File: config.mk
export PLATFORM = asap7
export DESIGN_NAME = fifo_wr_arb
export DESIGN_NICKNAME = d
export VERILOG_FILES = /design/src/rtl/fifo_wr_arb.sv
export SDC_FILE = /design/constraint.sdc
export NUM_CORES = 1
export LEC_CHECK = 0
export BUFFER_PORTS_ARGS = -buffer_cell BUFx2_ASAP7_75t_R
export CORE_MARGIN = 0.75
export CORE_UTILIZATION = 50
export CORNER = BC
export DETAILED_ROUTE_END_ITERATION = 10
export PLACE_DENSITY = 0.85
export SLEW_MARGIN = 10
export SYNTH_ARGS = -nofsm -noshare
export SYNTH_HDL_FRONTEND = slang
export SYNTH_SLANG_ARGS = --single-unit
File: constraint.sdc
# times in ps, capacitances in fF
create_clock -name clock -period 600 [get_ports clock]
set_input_delay 90 -clock clock [delete_from_list [all_inputs] [get_ports clock]]
set_output_delay 90 -clock clock [all_outputs]
set_load 0.5 [all_outputs]
File: src/rtl/fifo_wr_arb.sv
// fifo_wr_arb: round-robin arbiter that lets NUM_REQ burst writers share a
// single sync_fifo write port. A lane holds the port until it ends its burst,
// hits MAX_BURST beats, or drops its request. Every release is followed by an
// IDLE cycle so the next winner is picked from a stable lastGrant.
module fifo_wr_arb #(
  parameter int NUM_REQ    = 4,
  parameter int DATA_WIDTH = 8,
  parameter int MAX_BURST  = 16
) (
  input  logic                          clock,
  input  logic                          reset,
  input  logic [NUM_REQ-1:0]            reqIn,
  input  logic [NUM_REQ-1:0]            validIn,
  input  logic [NUM_REQ*DATA_WIDTH-1:0] dataIn,
  input  logic [NUM_REQ-1:0]            lastIn,
  output logic [NUM_REQ-1:0]            readyOut,
  output logic [NUM_REQ-1:0]            gntOut,
  input  logic                          full,
  output logic                          wrEnOut,
  output logic [DATA_WIDTH-1:0]         wrDataOut,
  output logic                          busy
);

  localparam int IDX_W = (NUM_REQ > 1) ? $clog2(NUM_REQ) : 1;
  localparam int CNT_W = $clog2(MAX_BURST + 1);

  localparam logic [0:0] IDLE  = 1'b0;
  localparam logic [0:0] GRANT = 1'b1;

  logic [0:0]            state;
  logic [IDX_W-1:0]      last_grant;
  logic [CNT_W-1:0]      beat_cnt;

  logic                  pick_valid;
  logic [IDX_W-1:0]      pick_idx;
  logic [IDX_W-1:0]      cand;

  logic                  lane_req;
  logic                  lane_valid;
  logic                  lane_last;
  logic [DATA_WIDTH-1:0] lane_data;

  logic                  accept;
  logic                  release_now;

  // Round-robin pick: scan from farthest to nearest after lastGrant so the nearest requester wins.
  always_comb begin
    pick_valid = 1'b0;
    pick_idx   = '0;
    cand       = '0;
    for (int k = NUM_REQ; k >= 1; k--) begin
      cand = IDX_W'((int'(last_grant) + k) % NUM_REQ);
      if (reqIn[cand]) begin
        pick_valid = 1'b1;
        pick_idx   = cand;
      end
    end
  end

  // Select the granted lane's signals; lastGrant doubles as the current grant index while in GRANT.
  always_comb begin
    lane_req   = 1'b0;
    lane_valid = 1'b0;
    lane_last  = 1'b0;
    lane_data  = '0;
    for (int i = 0; i < NUM_REQ; i++) begin
      if (IDX_W'(i) == last_grant) begin
        lane_req   = reqIn[i];
        lane_valid = validIn[i];
        lane_last  = lastIn[i];
        lane_data  = dataIn[i*DATA_WIDTH +: DATA_WIDTH];
      end
    end
  end

  assign readyOut    = gntOut & {NUM_REQ{~full & ~reset}};
  assign accept      = lane_valid & (|(readyOut & gntOut));
  assign wrEnOut     = accept;
  assign wrDataOut   = accept ? lane_data : '0;
  assign busy        = (state == GRANT);
  assign release_now = (accept & lane_last)
                     | (accept & (beat_cnt == CNT_W'(MAX_BURST - 1)))
                     | (~lane_req & ~accept);

  // Grant FSM: take a winner from IDLE, count accepted beats, and release back to IDLE.
  always_ff @(posedge clock) begin
    if (reset) begin
      state      <= IDLE;
      gntOut     <= '0;
      last_grant <= IDX_W'(NUM_REQ - 1);
      beat_cnt   <= '0;
    end else begin
      case (state)
        IDLE: begin
          if (pick_valid) begin
            state      <= GRANT;
            gntOut     <= NUM_REQ'(1) << pick_idx;
            last_grant <= pick_idx;
            beat_cnt   <= '0;
          end
        end
        GRANT: begin
          if (release_now) begin
            state  <= IDLE;
            gntOut <= '0;
          end else if (accept) begin
            beat_cnt <= beat_cnt + 1'b1;
          end
        end
        default: begin
          state  <= IDLE;
          gntOut <= '0;
        end
      endcase
    end
  end

endmodule

; Word level (Yosys, flattened, before mapping)
; Index checks and enable logic that the tools add are counted.
[word_totals]
ff_bits = 12
in_bits = 47
out_inout_bits = 18
elab_cells = 84
[classes]
add_sub_neg = 5
order_cmp = 4
eq_ne = 8
shifts = 1
n_mux = 43
bitwise = 14
n_reduce_logical = 5
[ops]
columns = op, n
row1 = 8-bit two-way mux, 5
row2 = 1-bit two-way mux, 22
row3 = 5-bit two-way mux, 3
row4 = "2-bit by 3-bit less-than comparator with 1-bit output, second input constant", 4
row5 = 5-bit one-hot mux with 2 select lines, 1
row6 = 4-bit AND, 2
row7 = 1-bit binary-select mux with 2-bit select, 4
row8 = 2-bit two-way mux, 4
row9 = 4-bit two-way mux, 2
row10 = 4-bit one-hot mux with 2 select lines, 1
row11 = "5-bit by 1-bit adder with 5-bit output, second input constant", 1
row12 = 1-bit AND, 5
row13 = "5-bit by 4-bit equality test with 1-bit output, second input constant", 1
row14 = 1-bit NOT, 5
row15 = "2-bit by 1-bit adder with 2-bit output, second input constant", 2
row16 = "2-bit adder, second input constant", 2
row17 = "2-bit equality test, first input constant", 2
row18 = "2-bit by 1-bit != test with 1-bit output, second input constant", 2
row19 = "2-bit != test, second input constant", 2
row20 = 2-bit AND reduction, 2
row21 = 4-bit OR reduction, 1
row22 = "1-bit by 2-bit left shift with 4-bit output, first input constant", 1
row23 = 3-bit AND reduction, 1
row24 = "1-bit by 2-bit equality test with 1-bit output, first input constant", 1
row25 = 3 further kinds, 4

; Logic depth before layout (Yosys ltp)
; Gate-level depths: netlist of run 1.
[depth]
word_depth = 11
mapped_depth = 9
ltp_nobuf = 6

; Least setup slack after synthesis of run 1
; OpenSTA, ideal clock, no wires.
[synth_path]
path_type = input-to-output
startpoint = input reset
endpoint = output wrDataOut[0]
t_arrival_ps = 220.7
required_ps = 510.0
setup_slack_ps = 289.3
path_stages = 7
path_buffers = 3
path_cell_list = BUFx6f > OR2x2 > BUFx6f > NOR2x1 > OA211x2 > BUFx2 > OA211x2
[synth_via]
elab_chain_len = 7
[synth_lines]
columns = element, line_no
row1 = from (decl), 11  ; input logic reset,
row2 = 1-bit NOT, 76  ; assign readyOut = gntOut & {NUM_REQ{~full & ~reset}};
row3 = 1-bit AND, 76
row4 = 4-bit AND, 76
row5 = 4-bit AND, 77  ; assign accept = lane_valid & (|(readyOut & gntOut));
row6 = 4-bit OR reduction, 77
row7 = 1-bit AND, 77
row8 = via wrEnOut, 19  ; output logic wrEnOut,
row9 = 8-bit two-way mux, 79  ; assign wrDataOut = accept ? lane_data : '0;
row10 = to (decl), 20  ; output logic [DATA_WIDTH-1:0] wrDataOut,
; The timed path passes the listed nets, and every way through them passes these cells.

; Worst setup path after layout of run 1
[layout_path]
startpoint = register last_grant[1]
endpoint = output wrDataOut[2]
[layout_via]
elab_chain_len = 7
elab_cells_between_ends = 14
classes_between = eq/ne: 3 / mux: 9 / bitwise: 1 / reduce/logical: 1
[layout_lines]
columns = element, line_no
row1 = from (decl), 31  ; logic [IDX_W-1:0] last_grant;
row2 = from (signal assigned), 90  ; last_grant <= IDX_W'(NUM_REQ - 1);
row3 = from (signal assigned), 98  ; last_grant <= pick_idx;
row4 = 2-bit zero test, 67  ; if (IDX_W'(i) == last_grant) begin
row5 = 1-bit two-way mux (4 in a row), 67
row6 = 1-bit AND, 77
row7 = 8-bit two-way mux (*), 79
; Mark *: on every way between the ends. The rest lies on a longest branch, timed or not.

==> results_dict.tcl, run 1 <==
set metrics [dict create \
    status "completed" \
    coreArea_um2 33.1 \
    hold_viol_final 0 \
    cp_max_fo 28 \
    dr_total_vias 1589 \
    tns_ps 0 \
    grt_max_degree 29 \
    clkTransAtPathRegs_ps 15 \
    worstSetupStartpointType "flop" \
    ys_seq_area_share_pct 20.4 \
    insertion_delay_ps 29 \
    via_per_inst 6.23 \
    hold_slack_ps 36.5 \
    cts.sinks 12 \
    setup_viol 0 \
    fin_ws_ps 186 \
    p_leak_nw 13.9 \
    clockBufferDepth 2 \
    fp.dieArea_um2 54.1 \
    yosys_warnings 1 \
    cts_root_buf "BUFx2" \
    cap_violations 0 \
    ys_types 26 \
    synth_top_cell_by_area "DFFHQNx1" \
    die_w_um 7.36 \
    track_usage_pct 8.63 \
    required_ps 510 \
    synth_comb_area_leader "simple AND/OR/NAND/NOR gates" \
    num_io_pins 65 \
    drt_iter0_drc 47 \
    slew_viol_final 0 \
    routed_wl_um 374 \
    place.gp.congestion 0.557 \
    die_h_um 7.36 \
    cts-hold-fix-buffers 0 \
    htree_num_levels 1 \
    syn_nets 205 \
    yosys.area_share.simple_pct 35.8 \
    synth_ff_type "DFFHQNx1" \
    synth_compound_area_share_pct 33.8 \
    firstDrtPassIters 2 \
    cts_buffers 3 \
    p_per_area_nw_per_um2 4680 \
    ant_nets 0 \
    rsz0062_at_grt "false" \
    fin_crit_sh_pct 69.0 \
    cts_tree "done" \
    worstSetupEndpointType "output pin" \
    rows 21 \
    synth-seq-cells 12 \
    fmax_mhz 2420 \
    synth_most_common_cell "AO21x1" \
    numPortBuffers 64 \
    worst_ep_arrival_time_ps 324 \
    pre_cts_ws_ps 222 \
    timing.clock.skew_ps 1.40 \
    initial_core_util_pct 51.9 \
    final_nets 262 \
    drc 0 \
    grt_pass1_vias 1434 \
    synth_top_area_share_pct 20.4 \
    antenna_cells 0 \
    grt_pass1_wl_um 584 \
    cts_setup_buffers 0 \
    worstSetupPathType "reg2out" \
    ir_drop_mv 3.83 \
    netlist_instances 158 \
    hold_class "reg2reg" \
    syn2layout_area_growth_pct 29.2 \
    ys_top_cells_by_count "AO21x1, AND2x2, NOR2x1, INVx1, DFFHQNx1" \
    synth_area_um2 17.1 \
    min_period_ps 414 \
    wire_per_inst_um 1.47 \
    synth_area_leaders "DFFHQNx1, AO21x1, AND2x2" \
    drive_gt1_share_pct 54.9 \
    dp.final_hpwl_um 313 \
    synthAdderAreaFrac_pct 0 \
    slew_headroom_pct 57.6 \
    tightest_slew_ps 136 \
    avgSynthCellArea_um2 0.109 \
    synth_xor_area_share_pct 0 \
    cts_resized 0 \
    grt-ovfl-total 0 \
    nFillCells 192 \
    async_reset_ff_share_pct 0 \
]
## registers in the layout, summed over array words and instances, names as in the netlist
signal / cells
busy: 1
beat_cnt: 5
last_grant: 2
gntOut: 4
## cell families after synthesis
logic type | count (synthesis)
buffers and inverters | 26
AOI/OAI and AO/OA | 53
and+or+nand+nor | 67
DFF | 12
## cell usage in the layout, fill, tap and decap left out, drive strengths merged, types with 2 or more instances in the layout
cell type	Yosys	final
BUF	12	67
AO21	24	24
AND2	22	22
NOR2	15	15
INV	14	14
DFFHQN	12	12
OR2	11	11
OA211	11	11
NAND2	6	6
AO32	6	6
OR3	4	4
AND3	3	3
OA21	3	3
OAI22	3	3
AOI21	2	2
NOR3	2	2
## critical path, stage by stage (launching register included)
cell and delay, ps:
DFFHQNx1 91, INVx1 80, AO21x1 33, OA211x2 35
OA211x2 35, BUFx2 14
## routing by layer
metal	global-route usage, %	wire length (µm)	vias up
M1	-	-	662
M2	18.5	135	764
M3	16.0	164	118
M4	2.03	37	45
M5	6.13	36	0
M6	0	0	0
M7	0	0	-
## power by group
group | internal, W | switching (W) | leakage [nW]
Clock | 0.00000676 | 0.00000920 | 0.130
Combinational | 0.0000287 | 0.0000199 | 11.9
Sequential | 0.0000331 | 0.00000597 | 1.91
## final timing paths
path / startpoint / to / slack [ps] / cells after the start
min reg2reg: beat_cnt[4]$_SDFFE_PP0P_ / beat_cnt[4]$_SDFFE_PP0P_ / 36 / 1
max: last_grant[1]$_SDFFE_PP1P_ / wrDataOut[2] / 186 / 5
max reg2reg: last_grant[1]$_SDFFE_PP1P_ / gntOut[2]$_SDFFE_PP0P_ / 247 / 6
min: beat_cnt[4]$_SDFFE_PP0P_ / beat_cnt[4]$_SDFFE_PP0P_ / 36 / 1
## stage by stage
stage               total power, W  util, %  instances  area, µm²
floorplan                0.0000783        -        158       17.1
global placement         0.0000884     66.3        252       21.9
detailed placement       0.0000887     66.3        252       21.9
CTS                       0.000104     67.0        255       22.1
global route              0.000107     67.0        255       22.1
finish                    0.000104     67.0        255       22.1
## final cells by class
| cell class | count | area (µm²) | area share [%] |
|---|---|---|---|
| multi-input combinational | 120 | 11.9 | 53.9 |
| clock buffer | 3 | 0.219 | 0.987 |
| timing repair buffer | 64 | 4.67 | 21.1 |
| sequential | 12 | 3.50 | 15.8 |
| inverter | 14 | 0.612 | 2.76 |
| tap | 42 | 1.22 | 5.53 |
(Power assumes the default switching activity.)
==> run 2, diff against run 1 <==
--- a/config.mk
+++ b/config.mk
@@ -5,12 +5,13 @@
 export SDC_FILE = /design/constraint.sdc
 export NUM_CORES = 1
 export LEC_CHECK = 0
+export ABC_AREA = 1
 export BUFFER_PORTS_ARGS = -buffer_cell BUFx2_ASAP7_75t_R
 export CORE_MARGIN = 0.75
 export CORE_UTILIZATION = 50
 export CORNER = BC
 export DETAILED_ROUTE_END_ITERATION = 10
-export PLACE_DENSITY = 0.85
+export PLACE_DENSITY = 0.81
 export SLEW_MARGIN = 10
 export SYNTH_ARGS = -nofsm -noshare
 export SYNTH_HDL_FRONTEND = slang
==> constraint.sdc (replaced) <==
# times in ps, capacitances in fF
create_clock -name clock -period 390 [get_ports clock]
set_input_delay 58.5 -clock clock [delete_from_list [all_inputs] [get_ports clock]]
set_output_delay 58.5 -clock clock [all_outputs]
set_load 0.5 [all_outputs]
==> run 2 against run 1 <==
  * Sequential share of layout area down 2.8 points
  * Clock power up 110%
  * Via count up 14%
  * Clock-buffer cell count up 1
  * Register-to-register slack worse by 120 ps
  * Sequential power up 130%
  * Synthesized area up 26%
  * Clock skew up 0.44 ps
  * Critical endpoint unchanged
  * Cell count up 17%
==> results_dict.tcl, run 2 <==
set metrics [dict create \
    drc 0 \
    status "completed" \
    yosys_warnings 1 \
    layout_common_cells "BUFx2, INVx1, OAI21x1, NOR2x1, NAND2x1" \
    cts.sinks 12 \
    fin_ws_ps 68.3 \
    fmax_mhz 3110 \
    ys_seq_area_share_pct 16.1 \
    htree_num_levels 1 \
    worstSetupStartpointType "flop" \
    worstSetupPathType "reg2out" \
    cts_resized 0 \
    firstDrtPassIters 4 \
    worst_ep_arrival_time_ps 263 \
    ant_nets 0 \
    ys_types 31 \
    slew_headroom_pct 73.1 \
    tns_ps 0 \
    ir_drop_mv 4.11 \
    avgSynthCellArea_um2 0.114 \
    clockBufferDepth 2 \
    clkTransAtPathRegs_ps 18 \
    final_common_cell "BUFx2" \
    fp.dieArea_um2 65.4 \
    tightest_slew_ps 86.1 \
    setup_viol 0 \
    die_h_um 8.08 \
    p_per_area_nw_per_um2 19200 \
    syn2layout_area_growth_pct 24.0 \
    slowest_delay_ps 74 \
    r2r_slack_ps 126 \
    antenna_cells 0 \
    synth_ff_type "DFFHQNx1" \
    reg_top3 "beat_cnt: 5 flops, gntOut: 4 flops, last_grant: 2 flops" \
    synth-seq-cells 12 \
    drive_gt1_share_pct 43.2 \
    synth_area_leaders "DFFHQNx1, OAI21x1, NOR2x1" \
    routed_wl_um 414 \
    synth_top_cell_by_area "DFFHQNx1" \
    initial_core_util_pct 51.2 \
    cpMostUsedCell "OA21x2" \
    synth_top_area_share_pct 16.1 \
    syn_nets 237 \
    holdPathStages 1 \
    wire_per_inst_um 1.39 \
    netlist_instances 190 \
    cts_root_buf "BUFx2" \
    cp_slowest_cell "DFFHQNx1" \
    synth_area_um2 21.7 \
    hold_class "reg2reg" \
    rows 24 \
    r2r-end "beat_cnt[3]$_SDFFE_PP0P_" \
    numPortBuffers 64 \
    fin_crit_sh_pct 82.5 \
    cts_tree "done" \
    place.gp.congestion 0.535 \
    dp.final_hpwl_um 362 \
    p_leak_nw 15.8 \
    final_nets 298 \
    pre_cts_ws_ps 103 \
    dr_total_vias 1807 \
    grt_pass1_wl_um 724 \
    grt_max_degree 14 \
    insertion_delay_ps 31 \
    hold_viol_final 0 \
    max_flop_register "beat_cnt" \
    async_reset_ff_share_pct 0 \
    power_w 0.000518 \
    cp_max_fo 12 \
    grt_pass1_vias 1775 \
    ys_top_cells_by_count "INVx1, NOR2x1, OAI21x1, NAND2x1, AOI21x1" \
    worstSetupEndpointType "output pin" \
    via_per_inst 6.06 \
    largest_reg_flops 5 \
    timing.clock.skew_ps 1.84 \
    min_period_ps 322 \
    required_ps 332 \
    crit-reg2reg-launch "last_grant[1]$_SDFFE_PP1P_" \
    crit_chain "NOR2x1 > NAND2x1 > OAI21x1 > NOR2x2 > OA21x2 > OA21x2 > BUFx2" \
    cap_violations 0 \
    coreArea_um2 42.3 \
    r2r_cells 9 \
    grt-ovfl-total 0 \
    num_io_pins 65 \
    drt_iter0_drc 37 \
    synth_most_common_cell "INVx1" \
    die_w_um 8.08 \
    track_usage_pct 8.42 \
    min_from "beat_cnt[4]$_SDFFE_PP0P_" \
    rsz0062_at_grt "false" \
    cts_setup_buffers 0 \
    cts_buffers 3 \
    cts-hold-fix-buffers 0 \
    nFillCells 259 \
    slew_viol_final 0 \
    holdPathEnd "beat_cnt[4]$_SDFFE_PP0P_" \
]
==> run 2: area by class of cell <==
cell class	instances	area, µm²	area share (%)
inverter	28	1.39	5.15
clock buffer	4	0.335	1.25
tap	48	1.40	5.21
sequential	12	3.50	13.0
timing repair buffer	65	4.75	17.7
multi-input combinational	141	15.5	57.7
==> run 2: per-layer routing <==
metal,up-vias,GRT usage (%),wire length [µm]
M7,-,0,0
M6,0,0,0
M5,0,5.12,35
M4,42,2.02,34
M3,106,16.4,193
M2,906,17.4,150
M1,753,-,-
==> run 2: worst max-delay path, delay by kind of cell, from the launching register on <==
kind | cells | cell delay, ps
AOI/OAI and AO/OA | 3 | 52
buffers and inverters | 1 | 12
DFF | 1 | 74
and+or+nand+nor | 3 | 91
==> run 2: cell families after synthesis <==
| logic type | after synthesis | share of synthesized area, % |
|---|---|---|
| AO/OA/AOI/OAI | 74 | 39.3 |
| XOR/XNOR | 2 | 1.61 |
| buffers and inverters | 37 | 12.3 |
| flip-flops | 12 | 16.1 |
| AND/OR/NAND/NOR | 65 | 30.7 |
==> run 2: worst max path at each step <==
| stage | start | endpoint |
|---|---|---|
| 5_1_grt | last_grant[1]$_SDFFE_PP1P_ | wrDataOut[2] |
| 3_5_place_dp | last_grant[1]$_SDFFE_PP1P_ | wrDataOut[2] |
| 2_1_floorplan | reset | wrDataOut[2] |
| 3_3_place_gp | last_grant[1]$_SDFFE_PP1P_ | wrDataOut[2] |
| 4_1_cts | last_grant[1]$_SDFFE_PP1P_ | wrDataOut[2] |
| 6_report | last_grant[1]$_SDFFE_PP1P_ | wrDataOut[2] |
==> run 2: stage by stage <==
| stage | hold WS, ps | util (%) | cells | instance area [µm²] |
|---|---|---|---|---|
| global route | 41.4 | 63.5 | 298 | 26.9 |
| CTS | 39.1 | 63.5 | 298 | 26.9 |
| finish | 39.4 | 63.5 | 298 | 26.9 |
| floorplan | 37.3 | - | 190 | 21.7 |
| detailed placement | 38.5 | 62.7 | 294 | 26.6 |
| global placement | 38.8 | 62.7 | 294 | 26.6 |
==> run 2: power by group <==
part	total (W)	leakage (nW)	internal, W	switching (W)
sequential	0.0000881	1.92	0.0000680	0.0000202
clock	0.0000335	0.217	0.0000165	0.0000169
combinational	0.000396	13.7	0.000155	0.000241
